### src/rtl/inv_mix_columns_seq.sv
// Iterative AES InvMixColumns engine: one 128-bit state in, COLS_PER_CYCLE
// columns transformed per clock, result held on a valid/ready output port.
//
// state | meaning
// ------+---------------------------------------------------------------
// IDLE  | in_ready high, waiting for a state to load
// BUSY  | transforming one column group per cycle, in ascending order
// DONE  | out_valid high, result held until out_ready
module inv_mix_columns_seq #(
    parameter int COLS_PER_CYCLE = 1
) (
    input  logic         clk,
    input  logic         rst_n,
    input  logic         in_valid,
    output logic         in_ready,
    input  logic [127:0] in_state,
    output logic         out_valid,
    input  logic         out_ready,
    output logic [127:0] out_state
);

    generate
        if (!(COLS_PER_CYCLE == 1 || COLS_PER_CYCLE == 2 || COLS_PER_CYCLE == 4)) begin : g_bad_cols
            $fatal(1, "inv_mix_columns_seq: COLS_PER_CYCLE must be 1, 2 or 4");
        end
    endgenerate

    localparam logic [1:0] STEP = 2'(COLS_PER_CYCLE);
    localparam logic [1:0] LAST = 2'(4 - COLS_PER_CYCLE);

    typedef enum logic [1:0] {
        IDLE = 2'd0,
        BUSY = 2'd1,
        DONE = 2'd2
    } state_t;

    state_t       state, state_next;
    logic [1:0]   col_cnt, col_cnt_next;
    logic [127:0] work, work_next;
    logic [1:0]   idx;

    function automatic logic [7:0] xtime(input logic [7:0] b);
        return {b[6:0], 1'b0} ^ (b[7] ? 8'h1b : 8'h00);
    endfunction

    function automatic logic [7:0] mul09(input logic [7:0] b);
        logic [7:0] x2, x4, x8;
        x2 = xtime(b);
        x4 = xtime(x2);
        x8 = xtime(x4);
        return x8 ^ b;
    endfunction

    function automatic logic [7:0] mul0b(input logic [7:0] b);
        logic [7:0] x2, x4, x8;
        x2 = xtime(b);
        x4 = xtime(x2);
        x8 = xtime(x4);
        return x8 ^ x2 ^ b;
    endfunction

    function automatic logic [7:0] mul0d(input logic [7:0] b);
        logic [7:0] x2, x4, x8;
        x2 = xtime(b);
        x4 = xtime(x2);
        x8 = xtime(x4);
        return x8 ^ x4 ^ b;
    endfunction

    function automatic logic [7:0] mul0e(input logic [7:0] b);
        logic [7:0] x2, x4, x8;
        x2 = xtime(b);
        x4 = xtime(x2);
        x8 = xtime(x4);
        return x8 ^ x4 ^ x2;
    endfunction

    // Column word is {row0, row1, row2, row3}, row 0 in the top byte.
    function automatic logic [31:0] inv_mix_col(input logic [31:0] col);
        logic [7:0] a0, a1, a2, a3;
        logic [7:0] r0, r1, r2, r3;
        a0 = col[31:24];
        a1 = col[23:16];
        a2 = col[15:8];
        a3 = col[7:0];
        r0 = mul0e(a0) ^ mul0b(a1) ^ mul0d(a2) ^ mul09(a3);
        r1 = mul09(a0) ^ mul0e(a1) ^ mul0b(a2) ^ mul0d(a3);
        r2 = mul0d(a0) ^ mul09(a1) ^ mul0e(a2) ^ mul0b(a3);
        r3 = mul0b(a0) ^ mul0d(a1) ^ mul09(a2) ^ mul0e(a3);
        return {r0, r1, r2, r3};
    endfunction

    always_ff @(posedge clk or negedge rst_n) begin
        if (!rst_n) begin
            state   <= IDLE;
            col_cnt <= 2'd0;
            work    <= 128'h0;
        end else begin
            state   <= state_next;
            col_cnt <= col_cnt_next;
            work    <= work_next;
        end
    end

    always_comb begin
        state_next   = state;
        col_cnt_next = col_cnt;
        work_next    = work;
        in_ready     = 1'b0;
        out_valid    = 1'b0;
        idx          = 2'd0;
        case (state)
            IDLE: begin
                in_ready = 1'b1;
                if (in_valid) begin
                    work_next    = in_state;
                    col_cnt_next = 2'd0;
                    state_next   = BUSY;
                end
            end
            BUSY: begin
                // Column c lives at bits [(3-c)*32 +: 32]; for a 2-bit c, 3-c is ~c.
                for (int g = 0; g < COLS_PER_CYCLE; g++) begin
                    idx = col_cnt + 2'(g);
                    work_next[{~idx, 5'b00000} +: 32] = inv_mix_col(work[{~idx, 5'b00000} +: 32]);
                end
                col_cnt_next = col_cnt + STEP;
                if (col_cnt == LAST) begin
                    state_next = DONE;
                end
            end
            DONE: begin
                out_valid = 1'b1;
                if (out_ready) begin
                    state_next = IDLE;
                end
            end
            default: state_next = IDLE;
        endcase
    end

    assign out_state = work;

endmodule

### config.mk
export PLATFORM = asap7
export DESIGN_NAME = inv_mix_columns_seq
export DESIGN_NICKNAME = d
export VERILOG_FILES = /design/src/rtl/inv_mix_columns_seq.sv
export SDC_FILE = /design/constraint.sdc
export NUM_CORES = 1
export LEC_CHECK = 0
export ABC_AREA = 1
export BUFFER_PORTS_ARGS = -buffer_cell BUFx2_ASAP7_75t_R
export CORE_ASPECT_RATIO = 0.7
export CORE_MARGIN = 2.5
export CORE_UTILIZATION = 40
export CORNER = BC
export DETAILED_ROUTE_END_ITERATION = 10
export GPL_ROUTABILITY_DRIVEN = 0
export MAX_ROUTING_LAYER = M5
export PLACE_DENSITY = 0.67
export SETUP_SLACK_MARGIN = 20.0
export SYNTH_ARGS = -nofsm -noshare
export SYNTH_HDL_FRONTEND = slang
export SYNTH_SLANG_ARGS = --single-unit
### constraint.sdc
# times in ps, capacitances in fF
create_clock -name clk -period 590 [get_ports clk]
set_input_delay 29.5 -clock clk [delete_from_list [all_inputs] [get_ports clk]]
set_output_delay 29.5 -clock clk [all_outputs]
set_load 5 [all_outputs]
== Word-level counts from Yosys, hierarchy flattened ==
Cells that the tools add are included.

* Flip-flop bits (word level): 132

* Equality and inequality tests: 6
* Bitwise operators: 49
* Mux-type cells: 23
* Shift-type cells: 3
* Reductions and logical operators: 4
* Add/sub/neg operators: 2

{| class="wikitable"
|+ Operators with widths
! operator !! number
|-
| $xor 8x8->8 || 39
|-
| $pmux 128 s2 || 1
|-
| $bwmux 128 || 1
|-
| $mux 128 || 1
|-
| $shift 32x9->128 const A || 1
|-
| $shiftx 128x8->32 || 1
|-
| $shiftx 32x9->128 || 1
|-
| $xor 8x5->8 || 9
|-
| $mux 5 || 12
|-
| $neg 7->9 || 1
|-
| $mux 2 || 4
|-
| $ne 2x2->1 const B || 3
|-
| $pmux 2 s3 || 1
|-
| $eq 2x2->1 const B || 2
|-
| $pmux 2 s2 || 1
|-
| $reduce_and 3->1 || 1
|-
| $add 2x1->2 const B || 1
|-
| $eq 2x1->1 const B || 1
|-
| $logic_not 2->1 || 1
|-
| $mux 1 || 2
|-
| $not 2->2 || 1
|-
| $reduce_and 2->1 || 1
|-
| $reduce_bool 2->1 || 1
|}

== Logic depth before layout (Yosys ltp) ==
Gate-level depths: netlist (run 1).

* Depth in word-level cells: 16
* Depth in mapped cells: 16

== Worst setup path after synthesis (run 1) ==
OpenSTA, ideal clock, no wires.

* Kind: reg-to-reg
* Start point: register col_cnt[0]
* End point: register work[2], in the netlist out_state[2]
* Setup slack: 270.3 ps
* Library setup time: 15.3 ps
* Arrival time: 304.4 ps
* Data required time: 574.7 ps
* Cell stages (with the launch flop): 15
* Path buffers: 3
* Cell sequence: DFFASRHQNx1 BUFx12f BUFx12f BUFx6f NAND2x1 AO21x1 NAND2x1 INVx1 AOI21x1 NOR2x1 XOR2x2 XOR2x2 XOR2x2 NAND2x1 AOI22x1

* Longest elaborated chain between the ends: 14
* Elaborated cells between the ends (all ways): 67

{| class="wikitable"
|+ Ends and longest elaborated chain
! item !! RTL line !! source
|-
| start, declared || 38 || <nowiki>logic [1:0] col_cnt, col_cnt_next;</nowiki>
|-
| start signal, assigned || 100 || <nowiki>col_cnt <= col_cnt_next;</nowiki>
|-
| $not 2->2 * || 125 || <nowiki>work_next[{~idx, 5'b00000} +: 32] = inv_mix_col(work[{~idx, 5'b00000} +: 32]);</nowiki>
|-
| $shiftx 128x8->32 || 125 ||
|-
| $xor 8x5->8 / $mux 5 (equally long branches) (2 in series) || 43 || <nowiki>return {b[6:0], 1'b0} ^ (b[7] ? 8'h1b : 8'h00);</nowiki>
|-
| $mux 5 / $xor 8x5->8 (equally long branches) || 43 ||
|-
| $xor 8x8->8 / $xor 8x5->8 (equally long branches) || 43 ||
|-
| $xor 8x8->8, on equally long branches (2 in series) || 59, 67, 75 ||
|-
| $xor 8x8->8, on equally long branches (3 in series) || -- ||
|-
| $shiftx 32x9->128 || 125 ||
|-
| $bwmux 128 * || 125 ||
|-
| $pmux 128 s2 * || 112 || <nowiki>case (state)</nowiki>
|-
| end signal, assigned || 101 || <nowiki>work <= work_next;</nowiki>
|-
| end, declared || 39 || <nowiki>logic [127:0] work, work_next;</nowiki>
|}

Every way passes the cells marked *; elsewhere a longest branch is shown, timed or not.
A chain may end at the register's enable or synchronous reset.

== Worst setup path after layout (run 1) ==
* Start point: register col_cnt[0]
* End point: register work[11], in the netlist out_state[11]

The elaborated chain is that of the path after synthesis.

==> flow_summary.ini, run 1 <==
[timing]
hold_viol = 0
tightest_slew_ps = 228
setup_tns_ps = 0
clock_skew_ps = 9.82
fmax_mhz = 2060
fin_crit_ps = 485
post-route-period-util_pct = 82.2
rsz0062_at_grt = no
slew_viol_final = 0
finalSetupViolations = 0
maxSlewHeadroom_pct = 28.9

[synthesis]
synth-seq-area-share_pct = 26.6
ys_types = 33
synthCells = 1422
synth-seq-cells = 132
yosys_warnings = 1
synth_area_sq_um = 188
avgSynthCellArea_sq_um = 0.132

[drt]
first_pass_iters = 4
wirelength_um = 6390
vias = 16200
wire_per_inst_um = 2.95
drc_errors = 0
drt_iter0_drc = 301
viasPerCell = 7.45
ant_nets = 0

[worst_hold_path]
hold_path_end = out_state[74]
hold_path.class = input port to flop
hold_start = in_state[74]
hold-path-cell-count = 5

[setup_path]
rrSetupSlack_ps = 105
crit_path_top_delay_cell = DFFASRHQNx1
slowest_delay_ps = 83
r2r_cells = 13
path_class = flop to flop
worstReg2RegEnd = out_state[11]
cp-start-kind = flop
worstPathMaxFanout = 41
crit_path_end_kind = flop
worstPathCellList = INVx4 > NOR2x2 > AOI22x1 > NAND2x1 > XOR2x2 > INVx1 > AOI21x1 > OAI21x1 > NAND2x1 > XNOR2x2 > NOR2x1 > NOR2x1 > OAI21x1
crit_arrival_ps = 529
reg2reg_from = col_cnt[0]
crit_required_ps = 634

[global_route]
m4_usage_pct = 4.68
first_global_vias = 14100
grt-ovfl-total = 0
grt.m2_usage_pct = 24.4
grtUsageTotal_pct = 13.5
grt_max_degree = 121
grt_pass1_wl_um = 9080
grtUsagem3_pct = 19.4
gr-max-usage-layer = M2

[floorplan]
die_w_um = 30.9
dieArea_sq_um = 716
num_rows = 66
dieHeight_um = 23.1
io_pins = 262
start_util_pct = 40.8
core_sq_um = 461

[cts]
tritoncts = built
clkTransAtPathRegs_ps = 10
postCtsSetupBuffers = 0
insertion_delay_ps = 64
cts_buffers = 17
cts_max_level = 4
cts-root-buf = BUFx8
clock-sinks = 132
cts_buffer_depth = 2

[layout]
antenna_cells_inserted = 0
nets = 2123
area.growth.synth_to_final_pct = 25.3
drive_gt1_share_pct = 41.2
stdcell_count = 2169
nFillCells = 2365

[placement]
place_inst = 1929
io_buffer_count = 261
hpwl_um = 4980

[run]
maxCapViolCount = 0

[status]
status = complete, no violations
-- cells in the mapped netlist --
library cell  number  area, sq um
INVx1            187         8.18
XOR2x2           185         29.7
OAI21x1          154         18.0
NAND2x1          151         13.2
NOR2x1           142         12.4
DFFASRHQNx1      132         50.0
AOI21x1           77         8.98
AOI22x1           63         9.19
AO21x1            48         4.20
BUFx2             43         3.13
AND2x2            35         3.06
XNOR2x2           25         4.01
NAND2x2           23         3.35
AO221x1           22         3.21
XOR2x1            22         3.85
OA21x2            21         2.14
AND3x1            18         1.57
AO32x1            12         1.40
BUFx6f            10         1.46
NAND3x1            8         1.28
NOR2x2             8         1.17
INVx2              7        0.408
BUFx12f            5         1.31
BUFx3              5        0.437
AO22x1             4        0.525
BUFx4f             3        0.350
NOR3x1             3        0.481
AO21x2             2        0.204
AOI221x1           2        0.408
OAI22x1            2        0.292
AND4x1             1        0.102
INVx4              1       0.0875
TIEHIx1            1       0.0437
-- state kept, by name, summed over array words and instances, names as in the netlist --
register	cells
state	2
col_cnt	2
out_state	128
-- logic make-up after synthesis --
logic type,after synthesis,share of synthesized area [%]
simple gates,389,19.5
xor+xnor,232,19.9
flops,132,26.6
buf+inv,261,8.17
other cells,1,0.0232
compound gates,407,25.8
-- metrics by stage --
step                cell area [sq um]  util (%)  hold slack [ps]  setup WS (ps)
finish                            236      51.1             3.95            105
global route                      236      51.1             3.16           92.1
CTS                               235      51.0            0.258            121
detailed placement                213      46.1             32.8            120
global placement                  213      46.1             33.4            126
floorplan                         194         -             12.6            270
-- metal layers --
layer	part of all wire [%]	routed length, um	vias up
M3	44	2820	1468
M6	0	0	0
M5	3.6	230	0
M7	0	0	-
M2	37	2370	8952
M4	15	973	171
M1	-	-	5568
-- cell type report --
class	count	area, sq um	area share, %
Timing Repair Buffer	485	36.1	15.3
Inverter	195	8.69	3.69
Sequential cell	132	50.0	21.2
Tie cell	132	5.77	2.45
Clock buffer	27	7.14	3.03
Multi-Input combinational cell	1028	123	52.1
Tap cell	166	4.84	2.05
Clock inverter	4	0.365	0.155
-- placed cells by master (no fill, tap or decap), types with 3 or more instances in the layout --
cell and instances:
DFFASRHQNx1 132, XOR2x2 185, XOR2x1 22, BUFx3 11, OA21x2 21, NOR2x1 142, AO32x1 12, XNOR2x2 25
NOR3x1 3, TIEHIx1 132, INVx2 8, NAND2x1 151, AO221x1 22, AND2x2 35, BUFx12 5, BUFx16f 17
NOR2x2 8, NAND2x2 23, BUFx2 470, BUFx6f 5, AO21x1 48, NAND3x1 8, AOI22x1 63, AND3x1 17
INVx1 186, AOI21x1 77, AO22x1 4, BUFx8 4, OAI21x1 154
-- how the worst max path moves through the flow --
stage	start	to	slack [ps]	cells past startpoint
final	col_cnt[0]	out_state[11]	105	13
after global routing	col_cnt[0]	out_state[11]	92	13
after CTS	col_cnt[0]	out_state[17]	121	12
after detailed placement	col_cnt[0]	out_state[75]	120	13
after global placement	col_cnt[0]	out_state[75]	126	13
after floorplan	col_cnt[0]	out_state[2]	270	14
-- worst max-delay path, delay by kind of cell, from the launching register on --
| family | cells | cell delay, ps |
|---|---|---|
| flops | 1 | 83 |
| simple gates | 5 | 121 |
| compound gates | 4 | 70 |
| buf+inv | 2 | 95 |
| xor+xnor | 2 | 77 |
-- repair_timing --
action / 4_1_cts / 5_1_grt
gates resized for setup: 0 / 0
hold endpoints to repair: 130 / 1
hold buffers: 207 / 1
Power of run 1 is left out: the tool's default activity adds up to more than one toggle a clock period on the data nets, which glitch-free logic cannot reach.
==> inputs of run 2 (changes only) <==
Settings changed: PLACE_DENSITY 0.67 to 0.69.
Clock period 590 ps to 390 ps, I/O delays scaled along.
==> flow_summary.ini, run 2 (same netlist as run 1, synthesis figures left out) <==
[placement]
hpwl_um = 5030
io_buffer_count = 261
place_ws_ps = 23.6
place_inst = 1941
dpl_cell_area_sq_um = 214

[global_route]
grt-ovfl-total = 0
first_global_vias = 14700
grt_max_degree = 47
grt_pass1_wl_um = 9330
grtUsageTotal_pct = 13.9

[cts]
clkTransAtPathRegs_ps = 10
cts-root-buf = BUFx8
cts_buffers = 17
clock-sinks = 132
insertion_delay_ps = 66
tritoncts = built
cts_buffer_depth = 2
cts_max_level = 4

[drt]
ant_nets = 0
wirelength_um = 6590
drc_errors = 0
vias = 16900
drt_iter0_drc = 340
first_pass_iters = 7
viasPerCell = 7.22
wire_per_inst_um = 2.81

[setup_path]
crit_arrival_ps = 413
path_class = flop to flop
crit_start = col_cnt[0]
worstPathMaxFanout = 22
cp-start-kind = flop
crit_required_ps = 435
crit_path_end_kind = flop
reg2reg_from = col_cnt[0]

[timing]
finalSetupViolations = 0
fmax_mhz = 2720
hold_viol = 0
tightest_slew_ps = 198
post-route-period-util_pct = 94.3
clock_skew_ps = 11.0
setup_tns_ps = 0
maxSlewHeadroom_pct = 38.2
fin_ws_ps = 22.4
slew_viol_final = 0
rsz0062_at_grt = no
fin_crit_ps = 368

[layout]
largest_reg_flops = 128
antenna_cells_inserted = 0
final_cell_mix = 596 x BUFx2, 185 x XOR2x2, 184 x INVx1
nets = 2296
nFillCells = 2242
stdcell_count = 2343
drive_gt1_share_pct = 46.2
final_cell_area_sq_um = 249
area.growth.synth_to_final_pct = 32.3
final_common_cell = BUFx2

[floorplan]
die_w_um = 30.9
io_pins = 262
dieArea_sq_um = 716
dieHeight_um = 23.1
core_sq_um = 461
num_rows = 66
start_util_pct = 40.8

[worst_hold_path]
hold_path.class = input port to flop
hold_start = in_state[53]

[status]
status = complete, no violations

[run]
maxCapViolCount = 0
==> run 2: worst paths after layout <==
kind                                   to  slack (ps)  depth (start not counted)
min                         out_state[53]         0.5                          5
min reg2reg                 out_state[34]          40                          1
max                         out_state[42]          22                         14
max in group asynchronous   out_state[61]         314                          5
min in group asynchronous  out_state[110]          10                          5
max reg2reg                 out_state[42]          22                         14
==> run 2: area by class of cell <==
| cell class | count | area [sq um] | share of cell area [%] |
|---|---|---|---|
| inverter | 195 | 8.72 | 3.50 |
| clock buffer | 21 | 5.86 | 2.35 |
| tap | 166 | 4.84 | 1.94 |
| multi-input combinational | 1028 | 123 | 49.4 |
| timing repair buffer | 658 | 49.8 | 20.0 |
| tie | 132 | 5.77 | 2.32 |
| sequential | 132 | 50.0 | 20.1 |
| clock inverter | 11 | 0.919 | 0.369 |
==> run 2: metrics by stage <==
stage / hold slack [ps] / util, %
finish: 0.492 / 54.0
global route: 1.15 / 54.0
CTS: 0.0726 / 53.2
detailed placement: 34.9 / 46.4
global placement: 34.7 / 46.4
floorplan: 2.60 / -
==> run 2: per-layer routing <==
metal	track usage [%]	vias to the layer above	wire [um]
M7	-	-	0
M6	-	0	0
M5	1.99	0	214
M4	4.59	160	1100
M3	20.1	1607	2930
M2	25.2	9242	2340
M1	-	5913	-
==> run 2: worst max-delay path, stage by stage (launching register included) <==
cell and delay (ps):
DFFASRHQNx1 47, BUFx3 19, INVx4 6, BUFx6f 15
NOR2x1 17, OAI21x1 12, NAND2x2 21, XOR2x2 34
XOR2x2 35, BUFx6f 16, XOR2x1 19, XOR2x2 27
XOR2x2 27, OAI21x1 12, AO21x2 17
==> run 2: what timing repair did <==
| item | CTS | global route |
|---|---|---|
| endpoints found under the hold margin | 181 | 0 |
| gates resized for setup | 0 | 9 |
| endpoints found under the setup margin | 0 | 44 |
| setup buffers | 0 | 36 |
| hold buffers | 334 | 0 |
Power of run 2 is left out for the same reason.
==> inputs of run 3 (changes only) <==
Settings changed: ABC_AREA 1 to not set, PLACE_DENSITY 0.69 to 0.71.
==> flow_summary.ini, run 3 <==
[setup_path]
crit_arrival_ps = 404
crit_path_end_kind = flop
cp-start-kind = flop
cpMostUsedCell = XNOR2x1
slowest_delay_ps = 42
path_class = flop to flop
crit_required_ps = 433
worstPathCellList = BUFx6f > BUFx10 > NAND2x1 > OA211x2 > NOR2x2 > XNOR2x2 > XNOR2x1 > XNOR2x1 > XOR2x1 > XNOR2x1 > XNOR2x1 > AO221x1 > BUFx2
worstPathMaxFanout = 31
crit_path_top_delay_cell = DFFASRHQNx1

[layout]
stdcell_count = 1850
drive_gt1_share_pct = 55.8
nFillCells = 1701
multi_input_area_sq_um = 83.4
final_cell_mix = 626 x BUFx2, 140 x XNOR2x2, 137 x INVx1
area.growth.synth_to_final_pct = 39.8
ff_latch_area_sq_um = 50.0
antenna_cells_inserted = 0
final_common_cell = BUFx2
largest_reg_flops = 128
nets = 1856

[drt]
viasPerCell = 7.27
drc_errors = 0
wirelength_um = 5220
ant_nets = 0
wl_m2_um = 1710
dr_wl_m3_um = 2340
wire_per_inst_um = 2.82
dr_wl_m4_um = 935
vias = 13400
first_pass_iters = 5
drt_iter0_drc = 505

[run]
maxCapViolCount = 0

[timing]
hold_viol = 0
clock_skew_ps = 8.46
fmax_mhz = 2770
rsz0062_at_grt = no
setup_tns_ps = 0
fin_ws_ps = 28.8
maxSlewHeadroom_pct = 47.7
tightest_slew_ps = 167
finalSetupViolations = 0
timing.hold.ws_ps = 3.21
slew_viol_final = 0
post-route-period-util_pct = 92.6
fin_crit_ps = 361

[global_route]
grt_pass1_wl_um = 7350
grt_max_degree = 62
grt-ovfl-total = 0
grtUsageTotal_pct = 13.6
first_global_vias = 11700

[cts]
postCtsSetupBuffers = 0
clock-sinks = 132
cts-root-buf = BUFx8
insertion_delay_ps = 63
tritoncts = built
cts_buffers = 17
cts_buffer_depth = 2
cts_max_level = 4
clkTransAtPathRegs_ps = 9

[synthesis]
yosys_warnings = 1
postSynth.topFlopCell = DFFASRHQNx1
synth-seq-area-share_pct = 34.4
synth_area_leaders = DFFASRHQNx1 34%, XNOR2x2 15%, AO221x1 11%, OA211x2 5.1%, NOR2x1 4.9%
synth-seq-cells = 132
ys_types = 26
netlist.area_leader.share_pct = 34.4
synth_async_sr_flop_share_pct = 100
synthTopCellsByCount = 140 x XNOR2x2, 137 x INVx1, 132 x DFFASRHQNx1
yosysTopAreaCell = DFFASRHQNx1
post-synth-top-count-cell = XNOR2x2
avgSynthCellArea_sq_um = 0.146
synth_area_sq_um = 145
synthCells = 996

[status]
status = complete, no violations

[floorplan]
dieArea_sq_um = 582
dieHeight_um = 21.0
start_util_pct = 40.9
io_pins = 262
num_rows = 58
die_w_um = 27.8
core_sq_um = 356

[placement]
place_ws_ps = 46.9
hpwl_um = 3750
io_buffer_count = 261
place_inst = 1459

[worst_hold_path]
hold_path.class = input port to flop
-- run 3: cell families (layout without fill, tap and decap cells) --
group                  Yosys count  count (layout)  synth area share [%]
AND/OR/NAND/NOR                232             232                  14.5
AO/OA/AOI/OAI                  220             220                  19.7
XOR/XNOR                       206             206                  23.1
buffers and inverters          205             812                  8.34
flip-flops                     132             132                  34.4
other                            1             132                0.0301
-- run 3: worst paths after layout --
check / startpoint / endpoint / slack (ps) / depth (start not counted)
max: col_cnt[0] / out_state[52] / 29 / 13
min: in_state[48] / out_state[48] / 3 / 4
max reg2reg: col_cnt[0] / out_state[52] / 29 / 13
min reg2reg: state[0] / col_cnt[1] / 46 / 1
max in group asynchronous: rst_n / out_state[60] / 297 / 5
min in group asynchronous: rst_n / out_state[96] / 9 / 4
-- run 3: cell type report --
class,instances,share of cell area (%)
Sequential cell,132,24.6
Tie cell,132,2.84
Multi-Input combinational cell,658,41.0
Timing Repair Buffer,646,23.5
Tap cell,116,1.66
Clock buffer,27,3.38
Inverter,137,2.95
Clock inverter,2,0.0717
-- run 3: repair_timing --
| item | in CTS | in global routing |
|---|---|---|
| hold buffers | 298 | 64 |
| endpoints found under the hold margin | 190 | 83 |
| gates resized for setup | 0 | 3 |
| setup endpoints to repair | 0 | 11 |
-- run 3: metal layers --
metal / up-vias / part of all wire [%] / GRT usage [%]
M7: - / 0 / -
M6: 0 / 0 / -
M5: 0 / 4.4 / 2.89
M4: 201 / 18 / 5.12
M3: 1431 / 45 / 19.4
M2: 7169 / 33 / 23.7
M1: 4646 / - / -
-- run 3: worst max-delay path: cells and delay by family (launching register included) --
kind	cells	cell delay, ps
AOI/OAI and AO/OA	2	52
xor gates and xnor gates	6	156
and+or+nand+nor	2	22
DFF	1	42
buffers and inverters	3	61
-- run 3: per-stage QoR --
stage          utilization (%)  cell area (sq um)
2_1_floorplan                -                151
3_3_place_gp              47.7                170
3_5_place_dp              47.7                170
4_1_cts                   55.8                199
5_1_grt                   57.1                203
6_report                  57.1                203
Power of run 3 is left out for the same reason.
